`src/rtl/uart_rx_frame_ctrl.sv`:
```
// Frame-level controller above the UART receiver. Owns the receiver's baud and
// parity configuration, parses HDR/LEN/payload/CSUM frames, buffers the payload
// and streams it out only after the XOR checksum has been verified.
module uart_rx_frame_ctrl #(
  parameter int unsigned MAX_LEN        = 16,
  parameter int unsigned TIMEOUT_CYC    = 100000,
  parameter logic [7:0]  HDR            = 8'hA5,
  parameter logic [1:0]  BAUD_DEFAULT   = 2'b00,
  parameter logic [1:0]  PARITY_DEFAULT = 2'b00
) (
  input  logic       clk,
  input  logic       reset,
  input  logic       cfg_load,
  input  logic [1:0] cfg_baud_rate,
  input  logic [1:0] cfg_parity_type,
  output logic [1:0] baud_rate,
  output logic [1:0] parity_type,
  input  logic       rx_flag,
  input  logic [7:0] rx_data,
  output logic [7:0] pkt_data,
  output logic       pkt_valid,
  input  logic       pkt_ready,
  output logic       pkt_last,
  output logic       frame_done,
  output logic       frame_err,
  output logic [1:0] err_code,
  output logic [7:0] drop_cnt
);

  localparam int unsigned PtrW = (MAX_LEN > 1) ? $clog2(MAX_LEN) : 1;
  localparam int unsigned TmrW = (TIMEOUT_CYC > 1) ? $clog2(TIMEOUT_CYC) : 1;
  localparam logic [TmrW-1:0] TmrLast = TmrW'(TIMEOUT_CYC - 1);
  localparam logic [7:0] MaxLen = 8'(MAX_LEN);

  typedef enum logic [2:0] {StIdle, StLen, StPayload, StCsum, StDrain} state_e;

  state_e          state_q, state_d;
  logic            rx_meta_q, rx_sync_q, rx_prev_q;
  logic            byte_stb, in_frame, timeout, len_bad, csum_ok, last_wr;
  logic [7:0]      len_q, csum_q, wr_ptr_q, rd_ptr_q, rd_nxt, len_m1;
  logic [7:0]      buf_q [MAX_LEN];
  logic [TmrW-1:0] tmr_q;
  logic            frame_done_d, frame_err_d;
  logic [1:0]      err_code_d;

  assign byte_stb = rx_sync_q & ~rx_prev_q;
  assign in_frame = (state_q == StLen) || (state_q == StPayload) || (state_q == StCsum);
  // A strobe on the expiry cycle resets the timer, so it always beats the timeout.
  assign timeout  = in_frame && !byte_stb && (tmr_q == TmrLast);
  assign len_bad  = rx_data > MaxLen;
  assign csum_ok  = rx_data == csum_q;
  assign len_m1   = len_q - 8'd1;
  assign last_wr  = wr_ptr_q == len_m1;
  assign rd_nxt   = rd_ptr_q + 8'd1;

  // Synchronise rx_flag and keep one extra stage for rising-edge detection.
  always_ff @(posedge clk or negedge reset) begin
    if (!reset) begin
      rx_meta_q <= 1'b0;
      rx_sync_q <= 1'b0;
      rx_prev_q <= 1'b0;
    end else begin
      rx_meta_q <= rx_flag;
      rx_sync_q <= rx_meta_q;
      rx_prev_q <= rx_sync_q;
    end
  end

  // FSM state register.
  always_ff @(posedge clk or negedge reset) begin
    if (!reset) state_q <= StIdle;
    else        state_q <= state_d;
  end

  // FSM next-state logic.
  always_comb begin
    state_d = state_q;
    unique case (state_q)
      StIdle: if (byte_stb && rx_data == HDR) state_d = StLen;
      StLen: begin
        if (byte_stb) begin
          if (len_bad)              state_d = StIdle;
          else if (rx_data == 8'd0) state_d = StCsum;
          else                      state_d = StPayload;
        end else if (timeout) begin
          state_d = StIdle;
        end
      end
      StPayload: begin
        if (byte_stb && last_wr) state_d = StCsum;
        else if (timeout)        state_d = StIdle;
      end
      StCsum: begin
        if (byte_stb)     state_d = (csum_ok && len_q != 8'd0) ? StDrain : StIdle;
        else if (timeout) state_d = StIdle;
      end
      StDrain: if (pkt_valid && pkt_ready && pkt_last) state_d = StIdle;
      default: state_d = StIdle;
    endcase
  end

  // FSM outputs: next values of the frame status pulses and error code.
  always_comb begin
    frame_done_d = 1'b0;
    frame_err_d  = 1'b0;
    err_code_d   = err_code;
    unique case (state_q)
      StLen: begin
        if (byte_stb && len_bad) begin
          frame_err_d = 1'b1;
          err_code_d  = 2'b01;
        end
      end
      StCsum: begin
        if (byte_stb && csum_ok) begin
          frame_done_d = 1'b1;
        end else if (byte_stb) begin
          frame_err_d = 1'b1;
          err_code_d  = 2'b10;
        end
      end
      default: ;
    endcase
    if (timeout) begin
      frame_err_d = 1'b1;
      err_code_d  = 2'b11;
    end
  end

  // Register the status outputs so they are glitch-free single-cycle pulses.
  always_ff @(posedge clk or negedge reset) begin
    if (!reset) begin
      frame_done <= 1'b0;
      frame_err  <= 1'b0;
      err_code   <= 2'b00;
    end else begin
      frame_done <= frame_done_d;
      frame_err  <= frame_err_d;
      err_code   <= err_code_d;
    end
  end

  // Frame datapath: length, running checksum, write pointer and inter-byte timer.
  always_ff @(posedge clk or negedge reset) begin
    if (!reset) begin
      len_q    <= 8'd0;
      csum_q   <= 8'd0;
      wr_ptr_q <= 8'd0;
      tmr_q    <= '0;
    end else begin
      if (byte_stb || !in_frame) tmr_q <= '0;
      else                       tmr_q <= tmr_q + 1'b1;
      if (byte_stb && state_q == StLen) begin
        len_q    <= rx_data;
        csum_q   <= rx_data;
        wr_ptr_q <= 8'd0;
      end else if (byte_stb && state_q == StPayload) begin
        wr_ptr_q <= wr_ptr_q + 8'd1;
        csum_q   <= csum_q ^ rx_data;
      end
    end
  end

  // Payload buffer; contents are only meaningful below the write pointer.
  always_ff @(posedge clk) begin
    if (byte_stb && state_q == StPayload) buf_q[wr_ptr_q[PtrW-1:0]] <= rx_data;
  end

  // Output stream: the first byte is loaded one cycle into DRAIN, then advances on
  // each accepted transfer and holds while stalled.
  always_ff @(posedge clk or negedge reset) begin
    if (!reset) begin
      pkt_valid <= 1'b0;
      pkt_last  <= 1'b0;
      pkt_data  <= 8'd0;
      rd_ptr_q  <= 8'd0;
    end else if (state_q != StDrain) begin
      pkt_valid <= 1'b0;
      pkt_last  <= 1'b0;
      rd_ptr_q  <= 8'd0;
    end else if (!pkt_valid) begin
      pkt_valid <= 1'b1;
      pkt_data  <= buf_q[rd_ptr_q[PtrW-1:0]];
      pkt_last  <= rd_ptr_q == len_m1;
    end else if (pkt_ready) begin
      if (pkt_last) begin
        pkt_valid <= 1'b0;
        pkt_last  <= 1'b0;
        rd_ptr_q  <= 8'd0;
      end else begin
        rd_ptr_q <= rd_nxt;
        pkt_data <= buf_q[rd_nxt[PtrW-1:0]];
        pkt_last <= rd_nxt == len_m1;
      end
    end
  end

  // Receiver configuration, writable only between frames.
  always_ff @(posedge clk or negedge reset) begin
    if (!reset) begin
      baud_rate   <= BAUD_DEFAULT;
      parity_type <= PARITY_DEFAULT;
    end else if (state_q == StIdle && cfg_load) begin
      baud_rate   <= cfg_baud_rate;
      parity_type <= cfg_parity_type;
    end
  end

  // Count bytes that arrive while the previous payload is still draining.
  always_ff @(posedge clk or negedge reset) begin
    if (!reset) begin
      drop_cnt <= 8'd0;
    end else if (state_q == StDrain && byte_stb && drop_cnt != 8'hFF) begin
      drop_cnt <= drop_cnt + 8'd1;
    end
  end

endmodule

```
`config.mk`:
```
export PLATFORM = ihp-sg13g2
export DESIGN_NAME = uart_rx_frame_ctrl
export DESIGN_NICKNAME = d
export VERILOG_FILES = /design/src/rtl/uart_rx_frame_ctrl.sv
export SDC_FILE = /design/constraint.sdc
export NUM_CORES = 1
export LEC_CHECK = 0
export BUFFER_PORTS_ARGS = -buffer_cell sg13g2_buf_2
export CORE_AREA = 17 17 213 216
export CTS_CLUSTER_SIZE = 5
export DETAILED_ROUTE_END_ITERATION = 7
export DIE_AREA = 0 0 230 233
export PLACE_DENSITY = 0.77
export SLEW_MARGIN = 20
export SYNTH_ARGS = -nofsm -noshare
export SYNTH_HDL_FRONTEND = slang
export SYNTH_SLANG_ARGS = --single-unit
```
`constraint.sdc`:
```
create_clock -name clk -period 1.37 [get_ports clk]
set_input_delay 0.3425 -clock clk [delete_from_list [all_inputs] [get_ports clk]]
set_output_delay 0.3425 -clock clk [all_outputs]
set_load 0.01 [all_outputs]
```
======== Word level (Yosys, flattened, before mapping) ========
Memories as Yosys holds them, arrays and structs flattened.
Index checks and enable logic that the tools add are counted.
storage, ports and cells
  register bits after elaboration ......... 81
  output and inout port bits .............. 26
  memories kept ........................... 1
  bits in writable memories ............... 128
  bits of input ports ..................... 17
  logic and storage cells ................. 123
operators by class
  magnitude comparators ................... 1
  add/subtract/negate cells ............... 5
  reduce and logical (&&, ||, !) cells .... 30
  equal/unequal tests ..................... 20
  multiplexer cells ....................... 44
  bitwise logic cells ..................... 4
memories
  memory  depth  width  read ports  clocked after memory_dff  write ports  line  RTL
  buf_q   16     8      2           0                         1            41    logic [7:0] buf_q [MAX_LEN];
operators by type and width
  operator                 count
  $mux W8                  11
  $eq A8 B8 Y1             4
  $add A8 B1 Y8 const B    3
  $mux W3                  7
  $add A17 B1 Y17 const B  1
  $eq A17 B17 Y1 const B   1
  $mux W1                  17
  $mux W17                 1
  $pmux W3 S5              1
  $logic_and A1 B1 Y1      14
  $mux W2                  5
  $ne A3 B3 Y1 const B     3
  $eq A8 B8 Y1 const B     1
  $gt A8 B5 Y1 const B     1
  $logic_not A8 Y1         1
  $ne A8 B8 Y1 const B     1
  $reduce_bool A8 Y1       1
  $sub A8 B1 Y8 const B    1
  $xor A8 B8 Y8            1
  $eq A3 B2 Y1 const B     2
  $ne A2 B2 Y1 const B     3
  $reduce_bool A2 Y1       3
  $pmux W2 S2              1
  $reduce_and A2 Y1        2
  14 further kinds         18

======== Depth between registers and ports, before layout ========
Gate-level depths: netlist of run 1.
  depth in word-level cells ............... 8
  gate-level depth with buffers ........... 9
  mapped depth without buffers ............ 6

======== Least setup slack after synthesis of run 1 ========
OpenSTA, ideal clock, no wires.
  path type ............................... register to register
  from .................................... register len_q[1]
  to ...................................... register pkt_last
  arrival time ............................ 1.258 ns
  period minus slack after synthesis ...... 1.374 ns
  path slack .............................. -0.004 ns
  cell stages (with the launch flop) ...... 9
  required time ........................... 1.253 ns
  setup time .............................. 0.117 ns
  buffers on the path ..................... 2
  cell sequence ........................... dfrbpq_1 > buf_8 > or4_1 > buf_4 > or4_1 > xnor2_1 > or3_1 > a221oi_1 > a21o_1
on the way
  cells in the longest elaborated chain, start to end .. 6
  elaborated cells on any way between the ends .. 7
  those cells by class .................... 1 x add/sub; 2 x eq/ne; 4 x mux
ends and longest elaborated chain
  element                 line  RTL
  start, declared         40    logic [7:0] len_q, csum_q, wr_ptr_q, rd_ptr_q, rd_nxt, len_m1;
  start signal, assigned  154   len_q <= rx_data;
  $sub A8 B1 Y8 *         52    assign len_m1 = len_q - 8'd1;
  $eq A8 B8 Y1            193   pkt_last <= rd_nxt == len_m1;
  $mux W1                 186   if (pkt_last) begin
  $mux W1                 185   end else if (pkt_ready) begin
  $mux W1 *               181   end else if (!pkt_valid) begin
  $mux W1 *               177   end else if (state_q != StDrain) begin
  end signal, assigned    184   pkt_last <= rd_ptr_q == len_m1;
  end signal, assigned    193
  end, declared           23    output logic pkt_last,
Every way passes the cells marked *; elsewhere a longest branch is shown, timed or not. The select of a mux whose other input is x is not followed.
A chain may end at the register's enable or synchronous reset.

======== Worst setup path in the final report of run 1 ========
  from .................................... register tmr_q[4]
  to ...................................... register tmr_q[10]
on the way
  cells in the longest elaborated chain, start to end .. 2
ends and longest elaborated chain
  element                 line  RTL
  start, declared         42    logic [TmrW-1:0] tmr_q;
  start signal, assigned  152   else tmr_q <= tmr_q + 1'b1;
  $add A17 B1 Y17         152
  $mux W17                151   if (byte_stb || !in_frame) tmr_q <= '0;
No other way between the ends.

==> run_results.csv, run 1 <==
group,metric,value,unit
logic_synthesis,ys_ff_latch,209,
logic_synthesis,synth_area_leader_cell,"dfrbpq_1",
clock_network,clk_latency,0.32,ns
floorplanning,pin_count,43,
critical_path,r2r_end,"tmr_q[10]",
logic_synthesis,synth_compound_area_frac,0.0673,
finish,diodes,0,
clock_network,cts_tree,"built",
timing,whs,0.114,ns
critical_path,r2r-start,"tmr_q[4]",
routing,routed_via_density,6.55,
pwr,p_clk_frac,0.373,
pwr,p_leak,1020,nW
placement,hpwlAfterDp,29900,um
critical_path,slowest_stage,"dfrbpq_1",
floorplanning,die_x,230,um
timing,finalCriticalPeriod,1.37,ns
floorplanning,start_util,0.544,
finish,fin_cells,1319,
run_status,violations,"negative setup slack",
logic_synthesis,synth_comb_area_leader,"multiplexers",
clock_network,cts_sinks,209,
logic_synthesis,synth-simple-area-share,0.114,
critical_path,r2r_slack,-0.004,ns
logic_synthesis,synthFlopType,"dfrbpq_1",
grt,track_usage,0.101,
routing,wl,40900,um
finish,layout.nets,1331,
grt,grt_max_degree,9,
floorplanning,dieArea,53600,um2
logic_synthesis,synth.distinct_cells,35,
grt,grt.overflow.total,0,
finish,syn_to_final_growth,21.7,%
routing,drt-initial-drc-count,578,
logic_synthesis,avgSynthCellArea,20.6,um2
critical_path,cp_num_cells,11,
logic_synthesis,synthMuxAreaShare,0.241,
logic_synthesis,synth.yosys.seq_area_share,0.490,
run_status,status,"finished, violations left",
timing,clock-skew-final,0.00967,ns
timing,setup_viol,1,
grt,grt_pass1_wl,63200,um
critical_path,startpoint,"tmr_q[4]",
critical_path,worst-setup-path-type,"reg2reg",
floorplanning,rows,52,
routing,via_count,8643,
clock_network,cts_hold_buf,0,
pwr,p_seq_frac,0.489,
critical_path,cp_data_arrival_time,1.57,ns
floorplanning,die_y,233,um
clock_network,cts.path.max_buffers,3,
timing,relSlewSlack,0.901,
critical_path,crit_end,"tmr_q[10]",
pwr,pwr_density_cell,819,nW/um2
timing,drv_fanout,0,
placement,io_buffers,42,
critical_path,critPathTopFamily,"buffers and inverters",
routing,route.detailed.drc,0,
logic_synthesis,synth_most_common_cell,"dfrbpq_1",
critical_path,crit_chain,"nand4_1 -> buf_1 -> buf_1 -> buf_1 -> buf_1 -> buf_1 -> buf_1 -> buf_1 -> nor3_1 -> xnor2_1 -> nor2_1",
timing,drv_slew,0,
logic_synthesis,syn_inst,1016,
logic_synthesis,synth_xor_area_frac,0.0396,
timing,finalHoldViolCount,0,
pwr,ir_drop,23.1,mV
grt,first_global_vias,8851,
routing,ant_nets,0,
placement,gp_congestion,0.436,
clock_network,clockRootBuffer,"buf_8",
finish,multi_input_comb_area,9680,um2
critical_path,slowest_delay,0.20,ns
pwr,power_switching,4.20,mW
critical_path,endpoint_kind,"flop",
logic_synthesis,yosysTopAreaCellShare,0.490,
clock_network,cts_inserted_buffers,51,
critical_path,cp_num_buf_inv,7,
timing,rsz0062_at_grt,"yes",
clock_network,clk_pin_slew_worst_paths,0.02,ns
finish,fillers,1691,
pwr,switching_share,0.201,
hold_path,hp-class,"in2reg",
logic_synthesis,synth_area,20900,um2
logic_synthesis,synth_area_leaders,"dfrbpq_1 49%, mux2_1 15%, mux4_1 9.3%",
timing,layout_setup_ws,-0.00420,ns
finish,ff_latch_area,10200,um2
floorplanning,core,38400,um2
pwr,combPwrFrac,0.139,
job,cap_violations,0,
grt,antenna_found_initial,0,
floorplanning,tap_cells,0,
critical_path,cp_common_cell,"buf_1",
critical_path,required,1.57,ns
critical_path,r2r_cells,11,
timing,fin_crit_sh,1.00,
clock_network,htreeDepth,3,
timing,worstMarginPinSlew,0.248,ns
routing,drtPass1Iterations,5,
critical_path,cp-start-kind,"flop",
placement,dp_cells,1244,
routing,post_drt_wl_per_cell,31.0,um
timing,max_freq,728,MHz
pwr,p_int,16.6,mW
critical_path,path_max_fanout,3,
finish,drive_above_1_share,0.137,
logic_synthesis,synthTopCellsByCount,"209 x dfrbpq_1, 171 x mux2_1, 64 x nor2_1, 63 x buf_1, 56 x o21ai_1",
logic_synthesis,yosysWarnings,1,
==> flip-flops by register name, indices dropped and copies added (netlist names), 2 cells and up <==
signal / cells
err_code: 2
state_q: 3
csum_q: 8
pkt_data: 8
tmr_q: 17
buf_q: 128
rd_ptr_q: 8
baud_rate: 2
len_q: 8
parity_type: 2
wr_ptr_q: 8
drop_cnt: 8
==> power groups by stage <==
stage / Sequential, mW / Clock (mW) / Combinational [mW]
5_1_grt: 10.3 / 8.03 / 3.15
4_1_cts: 10.2 / 7.77 / 2.84
3_3_place_gp: 10.2 / 0 / 2.72
2_1_floorplan: 10.0 / 0 / 2.19
3_5_place_dp: 10.2 / 0 / 2.80
6_report: 10.2 / 7.76 / 2.89
==> cells by family (layout without fill, tap and decap cells) <==
logic type                Yosys count  count (layout)
and+or+nand+nor                   264             264
muxes                             222             222
DFF                               209             209
AOI/OAI and AO/OA                 141             141
buffers and inverters             122             298
xor gates and xnor gates           57              57
other                               1             128
==> placed cells by master, fill, tap and decap left out, types with 31 or more instances in the layout <==
cell / instances
nor2_1: 63
dfrbpq_1: 205
mux2_1: 171
tiehi: 128
o21ai_1: 56
buf_2: 79
a21oi_1: 49
buf_16: 48
nand3_1: 31
mux4_1: 51
buf_1: 114
nand2_1: 47
xnor2_1: 34
==> per-layer routing <==
metal	wire length, um	up-vias	track usage
Metal1	-	4339	-
Metal2	21200	4063	0.245
Metal3	18100	237	0.163
Metal4	1500	4	0.00296
Metal5	96	-	0
==> stage by stage <==
step	worst slack, ns	cell area [um2]	TNS [ns]	power (mW)	utilization
6_report	-0.00420	25400	-0.00420	20.8	0.662
5_1_grt	-0.0737	25400	-0.131	21.5	0.662
4_1_cts	0.00126	25200	0	20.8	0.657
3_5_place_dp	-0.00219	22800	-0.00219	13.0	0.594
3_3_place_gp	0.0266	22800	0	12.9	0.594
2_1_floorplan	-0.00442	21800	-0.00442	12.2	-
==> worst min path at each step <==
stage / slack, ns / from / to / depth (start not counted)
after floorplan: 0.18 / rx_meta_q / rx_sync_q / 0
after global placement: 0.18 / rx_meta_q / rx_sync_q / 0
after detailed placement: 0.19 / rx_meta_q / rx_sync_q / 0
after CTS: 0.10 / rx_flag / rx_meta_q / 1
after global routing: 0.08 / rx_flag / rx_meta_q / 1
final: 0.11 / rx_flag / rx_meta_q / 1
==> area by class of cell <==
type                       instances  share of cell area
clock inverter                     1            0.000214
timing repair buffer             220              0.0812
tie                              128              0.0365
clock buffer                      57              0.0940
inverter                          20             0.00435
multi-input combinational        684               0.381
sequential                       209               0.403
==> timing repair <==
item | CTS | global route
setup endpoints to repair | 2 | 29
pin swaps | 6 | 12
setup buffers | 1 | 16
gates cloned | 0 | 0
resized for setup | 2 | 17
==> worst register-to-register path, delay by kind of cell (launching register included) <==
kind | cells | stage delay (ns)
XOR/XNOR | 1 | 0.14
buffers and inverters | 7 | 0.52
flip-flops | 1 | 0.20
AND/OR/NAND/NOR | 3 | 0.39
Power figures use the tool's default switching activity.
==> run 2, diff against run 1 <==
--- a/config.mk
+++ b/config.mk
@@ -5,7 +5,7 @@
 export SDC_FILE = /design/constraint.sdc
 export NUM_CORES = 1
 export LEC_CHECK = 0
-export BUFFER_PORTS_ARGS = -buffer_cell sg13g2_buf_2
+export BUFFER_PORTS_ARGS = -buffer_cell sg13g2_buf_1
 export CORE_AREA = 17 17 213 216
 export CTS_CLUSTER_SIZE = 5
 export DETAILED_ROUTE_END_ITERATION = 7
==> run 2 against run 1 <==
Effect of this change:
- the flow now finishes without violations
- cell count is essentially flat
- die area unchanged
- total power about the same
- first-iteration DRC count is 2.1% lower
- clock power barely moved
- critical path type unchanged
- setup slack better by 0.024 ns
- highest routed layer unchanged
- combinational power barely moved
- final area decreased by 0.50%
- worst hold slack lost 0.0014 ns
- flip-flop and latch count unchanged
==> run_results.csv, run 2 (synthesized netlist as in run 1, its figures left out) <==
group,metric,value,unit
clock_network,cts_tree,"built",
placement,hpwlAfterDp,29800,um
critical_path,slowest_stage,"or4_1",
floorplanning,start_util,0.544,
critical_path,cp_common_cell,"or4_1",
timing,relSlewSlack,0.866,
pwr,p_int,16.6,mW
floorplanning,pin_count,43,
routing,route.detailed.drc,0,
clock_network,cts_inserted_buffers,51,
run_status,status,"finished, final reports clean",
timing,worstMarginPinSlew,0.335,ns
timing,finalCriticalPeriod,1.35,ns
routing,routed_via_density,6.46,
floorplanning,die_x,230,um
job,cap_violations,0,
timing,rsz0062_at_grt,"yes",
grt,grt_max_degree,9,
grt,track_usage,0.100,
finish,final_cell_mix,"206 x dfrbpq_1, 171 x mux2_1, 158 x buf_1",
pwr,switching_share,0.203,
hold_path,min_to,"rx_meta_q",
finish,final_common_cell,"dfrbpq_1",
critical_path,cp_data_arrival_time,1.52,ns
timing,drv_slew,0,
hold_path,min_path_cells,1,
clock_network,cts.path.max_buffers,3,
timing,finalHoldViolCount,0,
finish,drive_above_1_share,0.105,
timing,clock-skew-final,0.00947,ns
grt,antenna_found_initial,0,
critical_path,r2r_end,"state_q[0]",
critical_path,endpoint_kind,"flop",
clock_network,htreeDepth,3,
critical_path,path_max_fanout,3,
hold_path,hp-class,"in2reg",
pwr,combPwrFrac,0.139,
critical_path,r2r-start,"len_q[2]",
routing,via_count,8527,
floorplanning,die_y,233,um
routing,drt-initial-drc-count,566,
critical_path,worst-setup-path-type,"reg2reg",
critical_path,cp_num_cells,6,
pwr,p_leak,1020,nW
pwr,ir_drop,11.0,mV
placement,gp_congestion,0.455,
floorplanning,tap_cells,0,
pwr,p_seq_frac,0.489,
critical_path,crit_chain,"or4_1 -> or4_1 -> xnor2_1 -> nand4_1 -> or3_1 -> a221oi_1",
grt,grt.overflow.total,0,
timing,setup_tns,0,ns
critical_path,cp-start-kind,"flop",
clock_network,clk_latency,0.31,ns
clock_network,cts_sinks,209,
critical_path,r2r_cells,6,
floorplanning,core,38400,um2
grt,grt_pass1_wl,62600,um
finish,layout.nets,1332,
finish,diodes,0,
timing,fin_crit_sh,0.986,
clock_network,clk_pin_slew_worst_paths,0.02,ns
timing,setup_viol,0,
timing,drv_fanout,0,
timing,max_freq,741,MHz
critical_path,required,1.54,ns
hold_path,min_from,"rx_flag",
finish,largest_reg_flops,128,
placement,io_buffers,42,
routing,drtPass1Iterations,5,
critical_path,slowest_delay,0.26,ns
pwr,pwr_density_cell,823,nW/um2
pwr,power_switching,4.22,mW
floorplanning,dieArea,53600,um2
routing,wl,40800,um
pwr,p_clk_frac,0.373,
finish,syn_to_final_growth,21.0,%
clock_network,cts_hold_buf,0,
critical_path,critPathTopFamily,"simple AND/OR/NAND/NOR gates",
routing,ant_nets,0,
clock_network,clockRootBuffer,"buf_8",
critical_path,r2r_slack,0.02,ns
routing,post_drt_wl_per_cell,30.9,um
floorplanning,rows,52,
critical_path,cp_num_buf_inv,0,
finish,fin_util,0.659,
grt,first_global_vias,8721,
## run 2: area by class of cell
class	instances	area, um2
clock buffers	57	2390
clock inverters	1	5.44
fillers	1721	13100
inverters	20	109
multi-input cells	684	9690
flip-flops and latches	209	10200
tie cells	128	929
repair buffers	221	1930
## run 2: stage by stage
| step | total power, mW | cell area [um2] | hold WS [ns] | std cells | setup slack [ns] |
|---|---|---|---|---|---|
| final | 20.8 | 25300 | 0.112 | 1320 | 0.0198 |
| after global routing | 21.4 | 25300 | 0.0798 | 1320 | -0.0434 |
| after CTS | 20.7 | 25200 | 0.0944 | 1311 | 0.00337 |
| after detailed placement | 13.0 | 22800 | 0.187 | 1253 | 0.00887 |
| after global placement | 12.9 | 22800 | 0.184 | 1253 | 0.0278 |
| after floorplan | 12.2 | 21800 | 0.184 | 1143 | -0.00442 |
## run 2: worst max-delay path by stage
stage | endpoint | slack, ns | start
after CTS | state_q[0] | 0.003 | len_q[1]
after global routing | state_q[0] | -0.04 | len_q[3]
after floorplan | pkt_last | -0.004 | len_q[1]
after global placement | state_q[0] | 0.03 | len_q[1]
after detailed placement | pkt_data[2] | 0.009 | rd_ptr_q[0]
final | state_q[0] | 0.02 | len_q[2]
## run 2: metal layers
metal	track usage	wire length, um
Metal4	0.000160	1420
Metal3	0.162	18000
Metal5	0	69
Metal2	0.246	21300
## run 2: power by group through the flow
stage / clock, mW / sequential [mW] / combinational, mW
finish: 7.76 / 10.2 / 2.89
global route: 8.03 / 10.3 / 3.14
CTS: 7.77 / 10.2 / 2.80
detailed placement: 0 / 10.2 / 2.76
global placement: 0 / 10.2 / 2.68
floorplan: 0 / 10.0 / 2.19
## run 2: what timing repair did
action                     CTS  global route
gates resized for setup      2            11
pin swaps                    0            14
setup endpoints to repair    1            80
setup buffers                0             9
hold endpoints to repair     0             0
